==> src/rtl/riscv_pkg.sv <==
// riscv_pkg
// Shared constants for the EX->MEM->WB result path: datapath and register
// address widths, the load flag position inside the memory-op field, and the
// func3 encodings of the load instructions.
package riscv_pkg;

    localparam int XLEN       = 32;
    localparam int REG_AW     = 5;

    // ex_mem_op[3] marks a load; ex_mem_op[2:0] carries func3
    localparam int MEMOP_LOAD = 3;

    localparam logic [2:0] FUNCT3_LB  = 3'b000;
    localparam logic [2:0] FUNCT3_LH  = 3'b001;
    localparam logic [2:0] FUNCT3_LW  = 3'b010;
    localparam logic [2:0] FUNCT3_LBU = 3'b100;
    localparam logic [2:0] FUNCT3_LHU = 3'b101;

endpackage

==> src/rtl/result_pipeline_if.sv <==
// result_pipeline_if
// Instruction bundle presented by the EX stage to the result pipeline.
//   ex_valid    EX presents an instruction (0 = bubble)
//   ex_rd_en    instruction writes rd
//   ex_rd       destination register
//   ex_result   ALU result / link address / load address
//   ex_mem_op   [3]=load, [2:0]=func3
//   ex_addr_lo  byte offset of the load address
// Modports: master = EX stage (drives), slave = result pipeline (receives).
interface result_pipeline_if;
    import riscv_pkg::*;

    logic              ex_valid;
    logic              ex_rd_en;
    logic [REG_AW-1:0] ex_rd;
    logic [XLEN-1:0]   ex_result;
    logic [3:0]        ex_mem_op;
    logic [1:0]        ex_addr_lo;

    modport master (
        output ex_valid, ex_rd_en, ex_rd, ex_result, ex_mem_op, ex_addr_lo
    );

    modport slave (
        input ex_valid, ex_rd_en, ex_rd, ex_result, ex_mem_op, ex_addr_lo
    );

endinterface

==> src/rtl/result_pipeline_load_extend.sv <==
// load_extend
// Combinational load-data aligner/extender placed between M and W.
//   rdata    in   XLEN  word returned by the synchronous data RAM
//   addr_lo  in   2     byte offset of the load address
//   func3    in   3     load type
//   value    out  XLEN  aligned, sign/zero-extended load value
module load_extend
    import riscv_pkg::*;
(
    input  logic [XLEN-1:0] rdata,
    input  logic [1:0]      addr_lo,
    input  logic [2:0]      func3,
    output logic [XLEN-1:0] value
);

    logic [7:0]  lane [4];
    logic [7:0]  byte_sel;
    logic [15:0] half_sel;

    for (genvar gi = 0; gi < 4; gi++) begin : g_lane
        assign lane[gi] = rdata[8*gi +: 8];
    end

    // Halfword selection uses addr_lo[1] only; a misaligned halfword simply
    // reads the aligned half that contains it.
    assign byte_sel = lane[addr_lo];
    assign half_sel = addr_lo[1] ? rdata[31:16] : rdata[15:0];

    always_comb begin
        value = rdata;
        case (func3)
            FUNCT3_LB:  value = {{(XLEN-8){byte_sel[7]}}, byte_sel};
            FUNCT3_LBU: value = {{(XLEN-8){1'b0}}, byte_sel};
            FUNCT3_LH:  value = {{(XLEN-16){half_sel[15]}}, half_sel};
            FUNCT3_LHU: value = {{(XLEN-16){1'b0}}, half_sel};
            default:    value = rdata;
        endcase
    end

endmodule

==> src/rtl/result_pipeline.sv <==
// result_pipeline
// EX->MEM->WB result path of the RV32 core. Two registered stages (M, W)
// expose rd/data/load tags for forwarding and load-use detection, finish load
// data on the M->W edge, drive the regfile write port from W and count
// retired instructions.
//   clk, rst_n       clock, asynchronous active-low reset
//   hold             freeze all stages (memory wait)
//   flush            kill the EX instruction being captured this cycle
//   ex               EX instruction bundle (result_pipeline_if.slave)
//   mem_rdata        RAM word, valid while a load sits in M
//   m_rd/m_data/m_load   M-stage forwarding tags
//   w_rd/w_data          W-stage forwarding tags
//   rf_we/rf_waddr/rf_wdata  regfile write port
//   retired          retired-instruction count
module result_pipeline
    import riscv_pkg::*;
(
    input  logic               clk,
    input  logic               rst_n,
    input  logic               hold,
    input  logic               flush,
    result_pipeline_if.slave   ex,
    input  logic [XLEN-1:0]    mem_rdata,
    output logic [REG_AW-1:0]  m_rd,
    output logic [XLEN-1:0]    m_data,
    output logic               m_load,
    output logic [REG_AW-1:0]  w_rd,
    output logic [XLEN-1:0]    w_data,
    output logic               rf_we,
    output logic [REG_AW-1:0]  rf_waddr,
    output logic [XLEN-1:0]    rf_wdata,
    output logic [31:0]        retired
);

    // M stage
    logic              m_valid_q;
    logic              m_rd_en_q;
    logic [REG_AW-1:0] m_rd_q;
    logic [XLEN-1:0]   m_result_q;
    logic [3:0]        m_mem_op_q;
    logic [1:0]        m_addr_lo_q;

    // W stage
    logic              w_valid_q;
    logic              w_rd_en_q;
    logic [REG_AW-1:0] w_rd_q;
    logic [XLEN-1:0]   w_data_q;

    logic [31:0]       retired_q;
    logic [XLEN-1:0]   load_value;
    logic [XLEN-1:0]   w_data_d;

    load_extend u_load_extend (
        .rdata   (mem_rdata),
        .addr_lo (m_addr_lo_q),
        .func3   (m_mem_op_q[2:0]),
        .value   (load_value)
    );

    assign w_data_d = m_mem_op_q[MEMOP_LOAD] ? load_value : m_result_q;

    always_ff @(posedge clk or negedge rst_n) begin
        if (!rst_n) begin
            m_valid_q   <= 1'b0;
            m_rd_en_q   <= 1'b0;
            m_rd_q      <= '0;
            m_result_q  <= '0;
            m_mem_op_q  <= '0;
            m_addr_lo_q <= '0;
            w_valid_q   <= 1'b0;
            w_rd_en_q   <= 1'b0;
            w_rd_q      <= '0;
            w_data_q    <= '0;
            retired_q   <= '0;
        end else if (!hold) begin
            // flush only kills the incoming EX slot; M and W are older than
            // the redirecting branch and always advance.
            m_valid_q   <= ex.ex_valid & ~flush;
            m_rd_en_q   <= ex.ex_rd_en;
            m_rd_q      <= ex.ex_rd;
            m_result_q  <= ex.ex_result;
            m_mem_op_q  <= ex.ex_mem_op;
            m_addr_lo_q <= ex.ex_addr_lo;
            w_valid_q   <= m_valid_q;
            w_rd_en_q   <= m_rd_en_q;
            w_rd_q      <= m_rd_q;
            w_data_q    <= w_data_d;
            if (w_valid_q) begin
                retired_q <= retired_q + 32'd1;
            end
        end
    end

    // x0 is never a target, so it never appears as a forwarding tag.
    assign m_rd     = (m_valid_q & m_rd_en_q) ? m_rd_q : '0;
    assign m_data   = m_result_q;
    assign m_load   = m_valid_q & m_mem_op_q[MEMOP_LOAD] & (m_rd != '0);
    assign w_rd     = (w_valid_q & w_rd_en_q) ? w_rd_q : '0;
    assign w_data   = w_data_q;
    assign rf_we    = (w_rd != '0) & ~hold;
    assign rf_waddr = w_rd;
    assign rf_wdata = w_data;
    assign retired  = retired_q;

endmodule
==> src/flat_wrapper.sv <==
// flat-port wrapper written by rule: the top's interface ports become plain ports
module result_pipeline_flat import riscv_pkg::*;
  (clk, rst_n, hold, flush, mem_rdata, m_rd, m_data, m_load, w_rd, w_data, rf_we, rf_waddr, rf_wdata, retired, ex_ex_valid, ex_ex_rd_en, ex_ex_rd, ex_ex_result, ex_ex_mem_op, ex_ex_addr_lo);
  result_pipeline_if ex_i ();
  input  logic clk;
  input  logic rst_n;
  input  logic hold;
  input  logic flush;
  input  logic [XLEN-1:0] mem_rdata;
  output logic [REG_AW-1:0] m_rd;
  output logic [XLEN-1:0] m_data;
  output logic m_load;
  output logic [REG_AW-1:0] w_rd;
  output logic [XLEN-1:0] w_data;
  output logic rf_we;
  output logic [REG_AW-1:0] rf_waddr;
  output logic [XLEN-1:0] rf_wdata;
  output logic [31:0] retired;
  input wire logic [$bits(ex_i.ex_valid)-1:0] ex_ex_valid;
  input wire logic [$bits(ex_i.ex_rd_en)-1:0] ex_ex_rd_en;
  input wire logic [$bits(ex_i.ex_rd)-1:0] ex_ex_rd;
  input wire logic [$bits(ex_i.ex_result)-1:0] ex_ex_result;
  input wire logic [$bits(ex_i.ex_mem_op)-1:0] ex_ex_mem_op;
  input wire logic [$bits(ex_i.ex_addr_lo)-1:0] ex_ex_addr_lo;
  assign ex_i.ex_valid = ex_ex_valid;
  assign ex_i.ex_rd_en = ex_ex_rd_en;
  assign ex_i.ex_rd = ex_ex_rd;
  assign ex_i.ex_result = ex_ex_result;
  assign ex_i.ex_mem_op = ex_ex_mem_op;
  assign ex_i.ex_addr_lo = ex_ex_addr_lo;
  result_pipeline u_core (.clk(clk), .rst_n(rst_n), .hold(hold), .flush(flush), .ex(ex_i), .mem_rdata(mem_rdata), .m_rd(m_rd), .m_data(m_data), .m_load(m_load), .w_rd(w_rd), .w_data(w_data), .rf_we(rf_we), .rf_waddr(rf_waddr), .rf_wdata(rf_wdata), .retired(retired));
endmodule
==> config.mk <==
export PLATFORM = ihp-sg13g2
export DESIGN_NAME = result_pipeline_flat
export DESIGN_NICKNAME = d
export VERILOG_FILES = /design/src/rtl/riscv_pkg.sv /design/src/rtl/result_pipeline_if.sv /design/src/rtl/result_pipeline_load_extend.sv /design/src/rtl/result_pipeline.sv /design/src/flat_wrapper.sv
export SDC_FILE = /design/constraint.sdc
export NUM_CORES = 1
export LEC_CHECK = 0
export BUFFER_PORTS_ARGS = -buffer_cell sg13g2_buf_2
export CAP_MARGIN = 20
export CORE_MARGIN = 20
export CORE_UTILIZATION = 35
export DETAILED_ROUTE_END_ITERATION = 12
export GPL_TIMING_DRIVEN = 0
export PLACE_DENSITY = 0.61
export SLEW_MARGIN = 40
export SYNTH_ARGS = -nofsm -noshare
export SYNTH_HDL_FRONTEND = slang
export SYNTH_SLANG_ARGS = --single-unit
==> constraint.sdc <==
create_clock -name clk -period 2.5 [get_ports clk]
set_input_delay 0.125 -clock clk [delete_from_list [all_inputs] [get_ports clk]]
set_output_delay 0.125 -clock clk [all_outputs]
set_load 0.01 [all_outputs]
; ---- After elaboration in Yosys (flattened, before gate mapping)
; Cells that the tools add are included.
[classes]
addsub = 1
magnitude_cmp = 1
n_eq_ne = 3
n_mux = 8
bitwise_logic = 9
n_reduce_logical = 4
[op_table]
columns = operator, n
row1 = $pmux W32 S4, 1
row2 = $add A32 B1 Y32 const B, 1
row3 = $mux W32, 1
row4 = $bmux W8 S2, 1
row5 = $mux W16, 1
row6 = $mux W8, 2
row7 = $mux W5, 2
row8 = $reduce_bool A5 Y1, 2
row9 = $and A1 B1 Y1, 6
row10 = $eq A3 B3 Y1 const B, 2
row11 = $eq A3 B1 Y1 const B, 1
row12 = $ge A3 B3 Y1 const B, 1
row13 = $logic_not A3 Y1, 1
row14 = $not A2 Y3, 1
row15 = $not A1 Y1, 2
row16 = $reduce_and A2 Y1, 1
[totals]
register_bits = 116
input_bits = 81
output_inout_bits = 145
wordCells = 37

; ---- Longest topological paths before layout
; Gate-level depths: netlist (run 1).
[depth]
ltp_word = 6
ltp_mapped = 8
depth_no_buf = 5

; ---- Modules after synthesis
; Synthesis (run 1) repeated with hierarchy kept, for this count alone.
[hier_totals]
hier_cells = 584
area_unflattened_um2 = 10530.2
[modules_own_cells]
columns = module, n_inst, cells_per_inst, area_each_um2, seq_area_each_um2
row1 = result_pipeline, 1, 461, 9331.5, 5682.7
row2 = load_extend, 1, 123, 1198.7, 0.0

; ---- Worst setup path after synthesis (run 1)
; OpenSTA, ideal clock, no wires.
[synth_path]
path_type = reg-to-reg
from = register u_core.retired_q[0] (netlist: u_core.retired[0])
to = register u_core.retired_q[30] (netlist: u_core.retired[30])
setup_time_ps = 123
arrival_ps = 1181
t_required_ps = 2377
slack_ps = 1196
stages_incl_launch_ff = 7
path_buffers = 1
synth_period_minus_slack_ps = 1304
cell_sequence = dfrbpq_1 nand3b_1 or3_1 buf_4 nor4_2 nand4_1 xnor2_1
[synth_via]
elab_chain_cells = 1
[synth_lines]
columns = item, line
row1 = start: declaration, result_pipeline.sv:49  ; logic [31:0] retired_q;
row2 = start signal: assignment, result_pipeline.sv:89  ; retired_q <= retired_q + 32'd1;
row3 = $add A32 B1 Y32, result_pipeline.sv:89
; Every way passes these cells.
; A chain may end at the register's enable or synchronous reset.

; ---- Final worst setup path (run 1)
[layout_path]
from = register u_core.m_addr_lo_q[1]
to = register u_core.w_data_q[29] (netlist: u_core.rf_wdata[29])
[layout_via]
elab_chain_cells = 6
word_cells_on_any_way = 7
cone_classes = mux: 6 / bitwise: 1
[layout_lines]
columns = item, line
row1 = start: declaration, result_pipeline.sv:41  ; logic [1:0] m_addr_lo_q;
row2 = start signal: assignment, result_pipeline.sv:83  ; m_addr_lo_q <= ex.ex_addr_lo;
row3 = $not A2 Y3 (implied by the code), result_pipeline_load_extend.sv:26  ; assign byte_sel = lane[addr_lo];
row4 = $bmux W8 S2, result_pipeline_load_extend.sv:26
row5 = $mux W8 (implied by the code) (2 in series), result_pipeline_load_extend.sv:26
row6 = $pmux W32 S4 *, result_pipeline_load_extend.sv:31  ; case (func3)
row7 = $mux W32 *, result_pipeline.sv:60  ; assign w_data_d = m_mem_op_q[MEMOP_LOAD] ? load_value : m_result_q;
row8 = end signal: assignment, result_pipeline.sv:87  ; w_data_q <= w_data_d;
row9 = end: declaration, result_pipeline.sv:47  ; logic [XLEN-1:0] w_data_q;
; Every way passes the cells marked *; elsewhere a longest branch is shown, timed or not. The select of a mux whose other input is x is not followed.

==> impl_metrics.yaml, run 1 <==
placed_design:
  gp_congestion: 0.601
  io_buffer_count: 224
  dpl.hpwl_mm: 22.8
  pre_cts_ws_ns: 0.879
logic_synthesis:
  postSynthCellCount: 562
  avgSynthCellArea_um2: 18.2
  syn_nets: 643
  yosysSeqAreaShare_pct: 55.4
  synthFlopType: "dfrbpq_1"
  yosysTopAreaCellShare_pct: 55.4
  yosysUniqueCellTypes: 28
  yosysMostFrequentCell: "dfrbpq_1"
  synth_common_cells: "dfrbpq_1, o21ai_1, buf_1, mux2_1, nand2_1"
  ys_seq_elements: 116
  synth_area_leaders: "dfrbpq_1, mux2_1, o21ai_1, buf_1, nand2_1"
  syn_area_mm2: 0.0102
  yosysWarnings: 1
  synth_top_area_cell: "dfrbpq_1"
timing:
  fanout_violations: 1
  whs_ns: 0.0287
  fin_tns_setup_ns: 0
  setup_viol: 0
  slew_headroom_pct: 83.1
  rsz0062_at_grt: "false"
  final_max_slew_viol_count: 0
  post-route-period-util_pct: 66.9
  setup_slack_ns: 0.826
  max_freq_ghz: 0.597
  worst_pin_slew_ns: 0.425
  fin_worst_skew_ns: 0.00981
  period_minus_slack_ns: 1.67
  hold_viol: 0
clock_network:
  htree_levels: 5
  clock_sinks: 116
  cts_made_buffers: 49
  cts_setup_buffers: 0
  worstSkewPairLatency_ns: 0.37
  clock_path_buffers: 3
  clk_pin_slew_ns: 0.02
  root_buffer: "buf_8"
  cts_tree: "built"
layout:
  nNetsFinal: 1008
  drive_above_1_share_pct: 29.7
  register_area_mm2: 0.00568
  multiInputGateArea_mm2: 0.00388
  area_growth_pct: 45.6
  num_antenna_cells: 0
  fillCellCount: 1582
worst_setup_path:
  crit_top_cell: "buf_1"
  critPathKind: "flip-flop to flip-flop"
  crit_fanout: 8
  arrival_ns: 1.91
  r2r-end: "u_core.rf_wdata[29]"
  max_stage_delay_ns: 0.30
  path_cells: "buf_2 -> buf_1 -> mux2_1 -> nand3_1 -> a21oi_1 -> buf_1 -> buf_1 -> nor2_1 -> o21ai_1"
  cp-end-kind: "flip-flop"
  critPathLaunch: "u_core.m_addr_lo_q[1]"
  r2r_start: "u_core.m_addr_lo_q[1]"
  critPathRequiredTime_ns: 2.73
  rr_worst_depth: 9
  crit_slowest_cell: "a21oi_1"
  reg2reg_slack_ns: 0.83
  start_kind: "flip-flop"
flow_run:
  cap_violations: 0
detailed_routing:
  first_pass_iters: 4
  num_vias: 5096
  wl_per_cell_um: 31.0
  drc: 0
  detail_route.iter0.violations: 196
  viasPerCell: 5.44
  ant_nets: 0
  wirelength_mm: 29.0
min_path:
  hp-class: "input port to flip-flop"
  min_path_cells: 3
  hp-start: "mem_rdata[14]"
  holdPathEnd: "u_core.rf_wdata[14]"
global_route:
  grtUsageTotal_pct: 8.64
  gr-total-overflow: 0
  antenna_found_initial: 0
  grt_pass1_vias: 5490
  grt_pass1_wl_mm: 42.2
  grt_max_degree: 17
pwr:
  peakVddDrop_mv: 5.35
  power_density_mw_per_mm2: 419
  leakage_nw: 969
floorplan:
  core-area_mm2: 0.0284
  io_pins: 226
  tapCellCount: 0
  chipWidth_um: 211
  initial_core_util_pct: 36.1
  dieArea_mm2: 0.0446
  die_y_um: 211
  fp-row-count: 44
outcome:
  status: "complete, but fails checks"
  violations: "fanout limit"
[routing by layer]
metal | track usage (%) | vias up | wire [µm]
Metal3 | 14.5 | 64 | 13600
Metal5 | 0 | - | 7
Metal2 | 20.4 | 2303 | 14800
Metal1 | - | 2727 | -
Metal4 | 0.258 | 2 | 558
[worst max path at each step]
stage / cells past startpoint / slack, ns / endpoint
2_1_floorplan: 6 / 1.20 / u_core.retired[30]
3_3_place_gp: 1 / 0.64 / u_core.m_data[8]
3_5_place_dp: 9 / 0.88 / u_core.rf_wdata[28]
4_1_cts: 9 / 0.84 / u_core.rf_wdata[29]
5_1_grt: 9 / 0.68 / u_core.rf_wdata[29]
6_report: 9 / 0.83 / u_core.rf_wdata[29]
[final cells by class]
| cell class | count | area share, % |
|---|---|---|
| Sequential cell | 116 | 38.1 |
| Multi-Input combinational cell | 347 | 26.0 |
| Timing Repair Buffer | 314 | 20.8 |
| Clock buffer | 49 | 10.1 |
| Buffer | 72 | 3.62 |
| Inverter | 27 | 0.985 |
| Clock inverter | 12 | 0.438 |
[power breakdown]
group / total (mW) / internal, mW / switching (mW)
registers: 2.83 / 2.73 / 0.108
clock network: 2.66 / 1.91 / 0.755
logic: 0.753 / 0.385 / 0.369
[registers in the layout, summed over array words and instances, names as in the netlist, 2 cells and up]
name	flops
u_core.m_rd_q	5
u_core.rf_wdata	32
u_core.m_addr_lo_q	2
u_core.m_mem_op_q	4
u_core.retired	32
u_core.m_data	32
u_core.w_rd_q	5
[cell usage in the layout, fill, tap and decap left out]
master and n:
a21o_1 11, a21oi_1 4, a221oi_1 1, a22oi_1 22, and2_1 18, and3_1 8, and4_1 2, buf_1 112
buf_16 16, buf_2 226, buf_4 2, buf_8 33, dfrbpq_1 116, dlygate4sd3_1 46, inv_1 39, mux2_1 58
nand2_1 53, nand3_1 7, nand3b_1 3, nand4_1 5, nor2_1 24, nor2b_1 11, nor3_1 7, nor4_1 2
nor4_2 1, o21ai_1 75, or2_1 1, or3_1 1, or4_1 1, xnor2_1 22, xor2_1 10
[repair_timing]
| item | CTS | global route |
|---|---|---|
| hold buffers | 46 | 0 |
| hold endpoints to repair | 45 | 0 |
| gates resized for setup | 0 | 0 |
[cells by family (layout without fill, tap and decap cells)]
| logic type | count (synthesis) | after routing | share of synthesized area [%] |
|---|---|---|---|
| xor+xnor | 32 | 32 | 4.53 |
| buf+inv | 99 | 474 | 6.71 |
| mux | 58 | 58 | 10.3 |
| simple gates | 144 | 144 | 12.2 |
| compound gates | 113 | 113 | 10.8 |
| flops | 116 | 116 | 55.4 |
[critical path: cells and delay by family (launching register included)]
kind	cells	cell delay [ns]
AO/OA/AOI/OAI	2	0.40
buffers and inverters	4	0.61
flip-flops	1	0.17
multiplexers	1	0.19
AND/OR/NAND/NOR	2	0.18
[through the flow]
stage               total power [mW]  instance area [µm²]  instances  utilization [%]
global route                    6.47                14900        937             52.5
floorplan                       3.16                10200        562                -
global placement                3.54                12300        786             43.2
CTS                             6.28                14900        937             52.5
finish                          6.25                14900        937             52.5
detailed placement              3.56                12600        830             44.3
(Power assumes the default switching activity.)
==> run 2, diff against run 1 <==
- ABC_AREA: default -> 1
- PLACE_DENSITY: 0.61 -> 0.63
- clock period: 2.5 -> 1.4 ns (I/O delays scaled with it)
==> run 2 against run 1 <==
  * The flow still finishes with violations (fanout limit)
  * Cell area grew 4.5%
  * Sequential share of layout area fell by 1.6 points
  * Final cell count rose by 10%
  * Critical path depth is 4 higher
  * Clock skew down 0.00058 ns
  * Critical path type unchanged
  * Largest cell class unchanged
==> impl_metrics.yaml, run 2 <==
outcome:
  status: "complete, but fails checks"
  violations: "fanout limit"
worst_setup_path:
  r2r-end: "u_core.rf_wdata[27]"
  arrival_ns: 1.61
  rr_worst_depth: 13
  start_kind: "flip-flop"
  cp-end-kind: "flip-flop"
  critPathKind: "flip-flop to flip-flop"
  crit_fanout: 8
  critPathRequiredTime_ns: 1.63
  reg2reg_slack_ns: 0.02
  r2r_start: "u_core.m_mem_op_q[0]"
global_route:
  grt_pass1_wl_mm: 43.6
  grt_pass1_vias: 5713
  antenna_found_initial: 0
  gr-total-overflow: 0
  grtUsageTotal_pct: 8.87
  grt_max_degree: 17
clock_network:
  clk_pin_slew_ns: 0.03
  root_buffer: "buf_8"
  cts_made_buffers: 49
  clock_sinks: 116
  worstSkewPairLatency_ns: 0.37
  htree_levels: 5
  clock_path_buffers: 3
  cts_tree: "built"
detailed_routing:
  wl_metal3_mm: 14.0
  routedLengthmetal2_mm: 15.4
  wl_per_cell_um: 29.2
  first_pass_iters: 5
  drc: 0
  ant_nets: 0
  viasPerCell: 5.32
  detail_route.iter0.violations: 302
  metal4_length_um: 822
  wirelength_mm: 30.2
  num_vias: 5500
logic_synthesis:
  yosysSeqAreaShare_pct: 55.8
  synthFlopType: "dfrbpq_1"
  yosysWarnings: 1
  synth_top_area_cell: "dfrbpq_1"
  synth_common_cells: "dfrbpq_1, inv_1, buf_1, o21ai_1, nand2_1"
  yosysMostFrequentCell: "dfrbpq_1"
  syn_nets: 690
  yosysUniqueCellTypes: 28
  avgSynthCellArea_um2: 16.7
  postSynthCellCount: 609
  syn_area_mm2: 0.0102
  yosysTopAreaCellShare_pct: 55.8
  ys_seq_elements: 116
  synth_area_leaders: "dfrbpq_1, mux2_1, o21ai_1, buf_1, inv_1"
timing:
  fin_worst_skew_ns: 0.00923
  final_max_slew_viol_count: 0
  hold_viol: 0
  worst_pin_slew_ns: 0.315
  period_minus_slack_ns: 1.38
  whs_ns: 0.0230
  post-route-period-util_pct: 98.3
  setup_viol: 0
  fanout_violations: 1
  slew_headroom_pct: 87.4
  fin_tns_setup_ns: 0
  rsz0062_at_grt: "true"
  max_freq_ghz: 0.727
pwr:
  p_sw_mw: 2.21
  p_seq_share_pct: 45.0
  p_comb_share_pct: 12.7
  clkPwrFrac_pct: 42.3
  p_total_mw: 11.2
  internal_power_mw: 8.99
  power_switching_share_pct: 19.8
  peakVddDrop_mv: 17.4
  leakage_nw: 929
  power_density_mw_per_mm2: 719
layout:
  fillCellCount: 1555
  num_antenna_cells: 0
  final_cell_mix: "buf_2, buf_1, dfrbpq_1, inv_1, dlygate4sd3_1"
  final_util_pct: 55.0
  nNetsFinal: 1105
  drive_above_1_share_pct: 30.3
  stdcell_area_mm2: 0.0156
  final_common_cell: "buf_2"
  area_growth_pct: 53.1
min_path:
  holdPathEnd: "u_core.rf_wdata[30]"
  hp-class: "input port to flip-flop"
  hp-start: "mem_rdata[30]"
  min_path_cells: 5
placed_design:
  io_buffer_count: 224
  gp_congestion: 0.584
  dpl.hpwl_mm: 23.2
  place_area_mm2: 0.0126
floorplan:
  core-area_mm2: 0.0283
  chipWidth_um: 211
  initial_core_util_pct: 35.9
  tapCellCount: 0
  io_pins: 226
  dieArea_mm2: 0.0444
  die_y_um: 211
  fp-row-count: 44
flow_run:
  cap_violations: 0
==> run 2: cell count changes after synthesis, sizes merged, moves of 16 or more <==
cell	change
a21oi	+36
and2	-16
inv	+50
mux2	-24
nand2b	+26
nand3	+30
o21ai	-19
==> run 2: layout make-up <==
class,instances,area [µm²],share of cell area [%]
Multi-Input combinational cell,353,3670,23.5
Timing Repair Buffer,367,3770,24.2
Inverter,77,426,2.73
Clock inverter,12,65.3,0.419
Clock buffer,49,1500,9.65
Sequential cell,116,5690,36.5
Buffer,60,470,3.01
==> run 2: cells by family (layout without fill, tap and decap cells) <==
kind of cell | after synthesis | in the layout | share of synthesized area (%)
buffers and inverters | 140 | 565 | 8.83
DFF | 116 | 116 | 55.8
and+or+nand+nor | 176 | 176 | 14.7
muxes | 34 | 34 | 6.06
xor gates and xnor gates | 23 | 23 | 3.28
AOI/OAI and AO/OA | 120 | 120 | 11.3
==> run 2: metal layers <==
layer | GRT usage [%] | vias to the layer above | part of all wire, %
Metal1 | - | 2905 | -
Metal2 | 21.4 | 2474 | 51
Metal3 | 14.7 | 119 | 46
Metal4 | 0.0995 | 2 | 2.7
Metal5 | 0 | - | 0.0099
==> run 2: power groups by stage <==
stage	sequential, mW	combinational [mW]	clock [mW]
6_report	5.05	1.42	4.74
5_1_grt	5.08	1.53	4.96
4_1_cts	5.04	1.39	4.78
3_5_place_dp	5.06	1.24	0
3_3_place_gp	5.08	1.18	0
2_1_floorplan	5.07	0.532	0
==> run 2: worst max-delay path by stage <==
stage                     depth (start not counted)  slack (ns)             endpoint                 start
after floorplan                                   8        0.02   u_core.retired[22]     u_core.retired[0]
after global placement                            1       -0.39    u_core.m_data[25]                 rst_n
after detailed placement                         15       -0.46  u_core.rf_wdata[30]  u_core.m_mem_op_q[1]
after CTS                                        16       -0.02   u_core.rf_wdata[7]  u_core.m_mem_op_q[1]
after global routing                             10       -0.06   u_core.rf_wdata[4]  u_core.m_mem_op_q[1]
final                                            13        0.02  u_core.rf_wdata[27]  u_core.m_mem_op_q[0]
==> run 2: repair_timing <==
action	4_1_cts	5_1_grt
setup buffers	22	13
endpoints found under the setup margin	35	32
hold buffers	65	0
hold endpoints to repair	64	0
pin swaps	9	16
gates cloned	0	0
gates resized for setup	26	17
==> run 2: worst max-delay path: stages (launching register included) <==
cell	delay, ns
dfrbpq_2	0.18
nor2_2	0.08
nand2_2	0.07
inv_2	0.06
buf_8	0.09
nand2_1	0.06
a21o_1	0.16
buf_8	0.09
and2_2	0.10
buf_8	0.08
buf_16	0.07
o21ai_1	0.05
nand3_1	0.09
o21ai_1	0.06
==> run 2: through the flow <==
step	setup slack [ns]	cells
2_1_floorplan	0.0243	609
6_report	0.0243	1034
4_1_cts	-0.0158	1024
3_5_place_dp	-0.463	880
5_1_grt	-0.0565	1034
3_3_place_gp	-0.386	833
==> run 3, diff against run 2 <==
==> constraint.sdc (replaced) <==
create_clock -name clk -period 1.4 [get_ports clk]
set_input_delay 0.28 -clock clk [delete_from_list [all_inputs] [get_ports clk]]
set_output_delay 0.28 -clock clk [all_outputs]
set_load 0.01 [all_outputs]
==> run 3 against run 2 <==
  * The run still ends with fanout limit unresolved
  * Flip-flop and latch count stayed put
  * Wire length is 5.2% lower
  * Worst hold slack better by 0.066 ns
  * Sequential share of layout area is 2.4 points higher
  * Critical path depth is 6 lower
  * Power is 0.84% lower
  * Count of clock-buffer cells in the layout stayed put
  * Via count is 4.7% lower
  * Largest cell class unchanged
  * Highest routed layer unchanged
==> impl_metrics.yaml, run 3 (same netlist as run 2, synthesis figures left out) <==
floorplan:
  tapCellCount: 0
  chipWidth_um: 211
  io_pins: 226
  dieArea_mm2: 0.0444
  core-area_mm2: 0.0283
  initial_core_util_pct: 35.9
  die_y_um: 211
  fp-row-count: 44
worst_setup_path:
  crit_family: "buffers and inverters"
  path_cells: "inv_4 -> buf_8 -> buf_16 -> buf_8 -> buf_16 -> a21oi_2 -> buf_2"
  critPathRequiredTime_ns: 1.12
  cp-end-kind: "output pin"
  cp_num_buf_inv: 6
  max_stage_delay_ns: 0.20
  start_kind: "flip-flop"
  arrival_ns: 1.06
  critPathKind: "flip-flop to output pin"
  crit_slowest_cell: "dfrbpq_2"
  crit_fanout: 8
timing:
  worst_pin_slew_ns: 0.301
  period_minus_slack_ns: 1.34
  rsz0062_at_grt: "true"
  fin_tns_setup_ns: 0
  max_freq_ghz: 0.747
  final_max_slew_viol_count: 0
  slew_headroom_pct: 88.0
  fanout_violations: 1
  fin_worst_skew_ns: 0.00860
  hold_viol: 0
  setup_viol: 0
  post-route-period-util_pct: 95.6
outcome:
  violations: "fanout limit"
  status: "complete, but fails checks"
global_route:
  grtUsageTotal_pct: 8.48
  grt_pass1_vias: 5424
  gr-total-overflow: 0
  antenna_found_initial: 0
  grt_pass1_wl_mm: 41.7
  grt_max_degree: 17
detailed_routing:
  metal4_length_um: 915
  wl_per_cell_um: 29.6
  drc: 0
  detail_route.iter0.violations: 287
  ant_nets: 0
  routedLengthmetal2_mm: 14.2
  first_pass_iters: 4
  viasPerCell: 5.42
  num_vias: 5243
  wl_metal3_mm: 13.6
  wirelength_mm: 28.7
clock_network:
  worstSkewPairLatency_ns: 0.37
  cts_tree: "built"
  clk_pin_slew_ns: 0.02
  clock_sinks: 116
  cts_made_buffers: 49
  root_buffer: "buf_8"
  cts_hold_buf: 0
  htree_levels: 5
  clock_path_buffers: 3
layout:
  drive_above_1_share_pct: 33.2
  area_growth_pct: 43.6
  final_common_cell: "buf_2"
  num_antenna_cells: 0
  final_cell_mix: "buf_2, buf_1, dfrbpq_1, inv_1, o21ai_1"
  nNetsFinal: 1038
  final_util_pct: 51.6
flow_run:
  cap_violations: 0
pwr:
  power_density_mw_per_mm2: 760
  peakVddDrop_mv: 15.0
  leakage_nw: 968
placed_design:
  gp_congestion: 0.579
  io_buffer_count: 224
  dpl.hpwl_mm: 23.2
min_path:
  hp-class: "input port to flip-flop"
## run 3: cell count changes in the layout (fill, tap and decap cells not counted), sizes merged
cell / before / now
buf: 411 / 409
dlygate4sd3: 65 / 0
## run 3: worst register-to-register path: cells and delay by family (launching register included)
| kind | cells | stage delay, ns |
|---|---|---|
| compound gates | 3 | 0.29 |
| buf+inv | 8 | 0.52 |
| flops | 1 | 0.19 |
| simple gates | 3 | 0.20 |
## run 3: path summary, 6_finish.rpt
kind,depth (start not counted),end,startpoint,slack [ns]
worst max register to register,14,u_core.rf_wdata[8],u_core.m_mem_op_q[1],0.07
worst max-delay path,7,m_load,u_core.m_mem_op_q[3],0.06
min in group asynchronous,3,u_core.retired[4],rst_n,0.43
worst min-delay path,3,u_core.m_mem_op_q[3],ex_ex_mem_op[3],0.09
worst min register to register,1,u_core.retired[31],u_core.retired[31],0.27
max in group asynchronous,5,u_core.retired[11],rst_n,0.43
## run 3: final cells by class
type	instances	area [µm²]
flip-flops and latches	116	5690
clock inverters	12	65.3
inverters	77	430
plain buffers	60	523
multi-input cells	353	3690
repair buffers	300	2730
fillers	1627	13700
clock buffers	49	1500
## run 3: layer usage
| layer | vias to the layer above | share of wire, % | global-route usage [%] |
|---|---|---|---|
| Metal1 | 2776 | - | - |
| Metal2 | 2346 | 49 | 19.8 |
| Metal3 | 117 | 47 | 14.4 |
| Metal4 | 4 | 3.2 | 0.318 |
| Metal5 | - | 0.087 | 0 |
## run 3: timing repair
item / CTS / global route
setup buffers: 12 / 16
gates resized for setup: 31 / 26
pin swaps: 6 / 9
setup endpoints to repair: 36 / 35
## run 3: where the power goes
group | internal (mW) | switching (mW) | total, mW
clock | 3.40 | 1.34 | 4.75
sequential | 4.87 | 0.188 | 5.05
combinational | 0.649 | 0.663 | 1.31
total | 8.92 | 2.19 | 11.1
## run 3: through the flow
stage	instance area, µm²	hold WS, ns	power [mW]	std cells	setup WS, ns
2_1_floorplan	10200	0.260	5.61	609	-0.0304
3_3_place_gp	12200	0.270	6.26	833	-0.613
3_5_place_dp	12600	0.272	6.31	881	-0.479
4_1_cts	14400	0.0692	11.1	952	0.000858
5_1_grt	14600	0.0586	11.5	967	-0.0303
6_report	14600	0.0890	11.1	967	0.0622
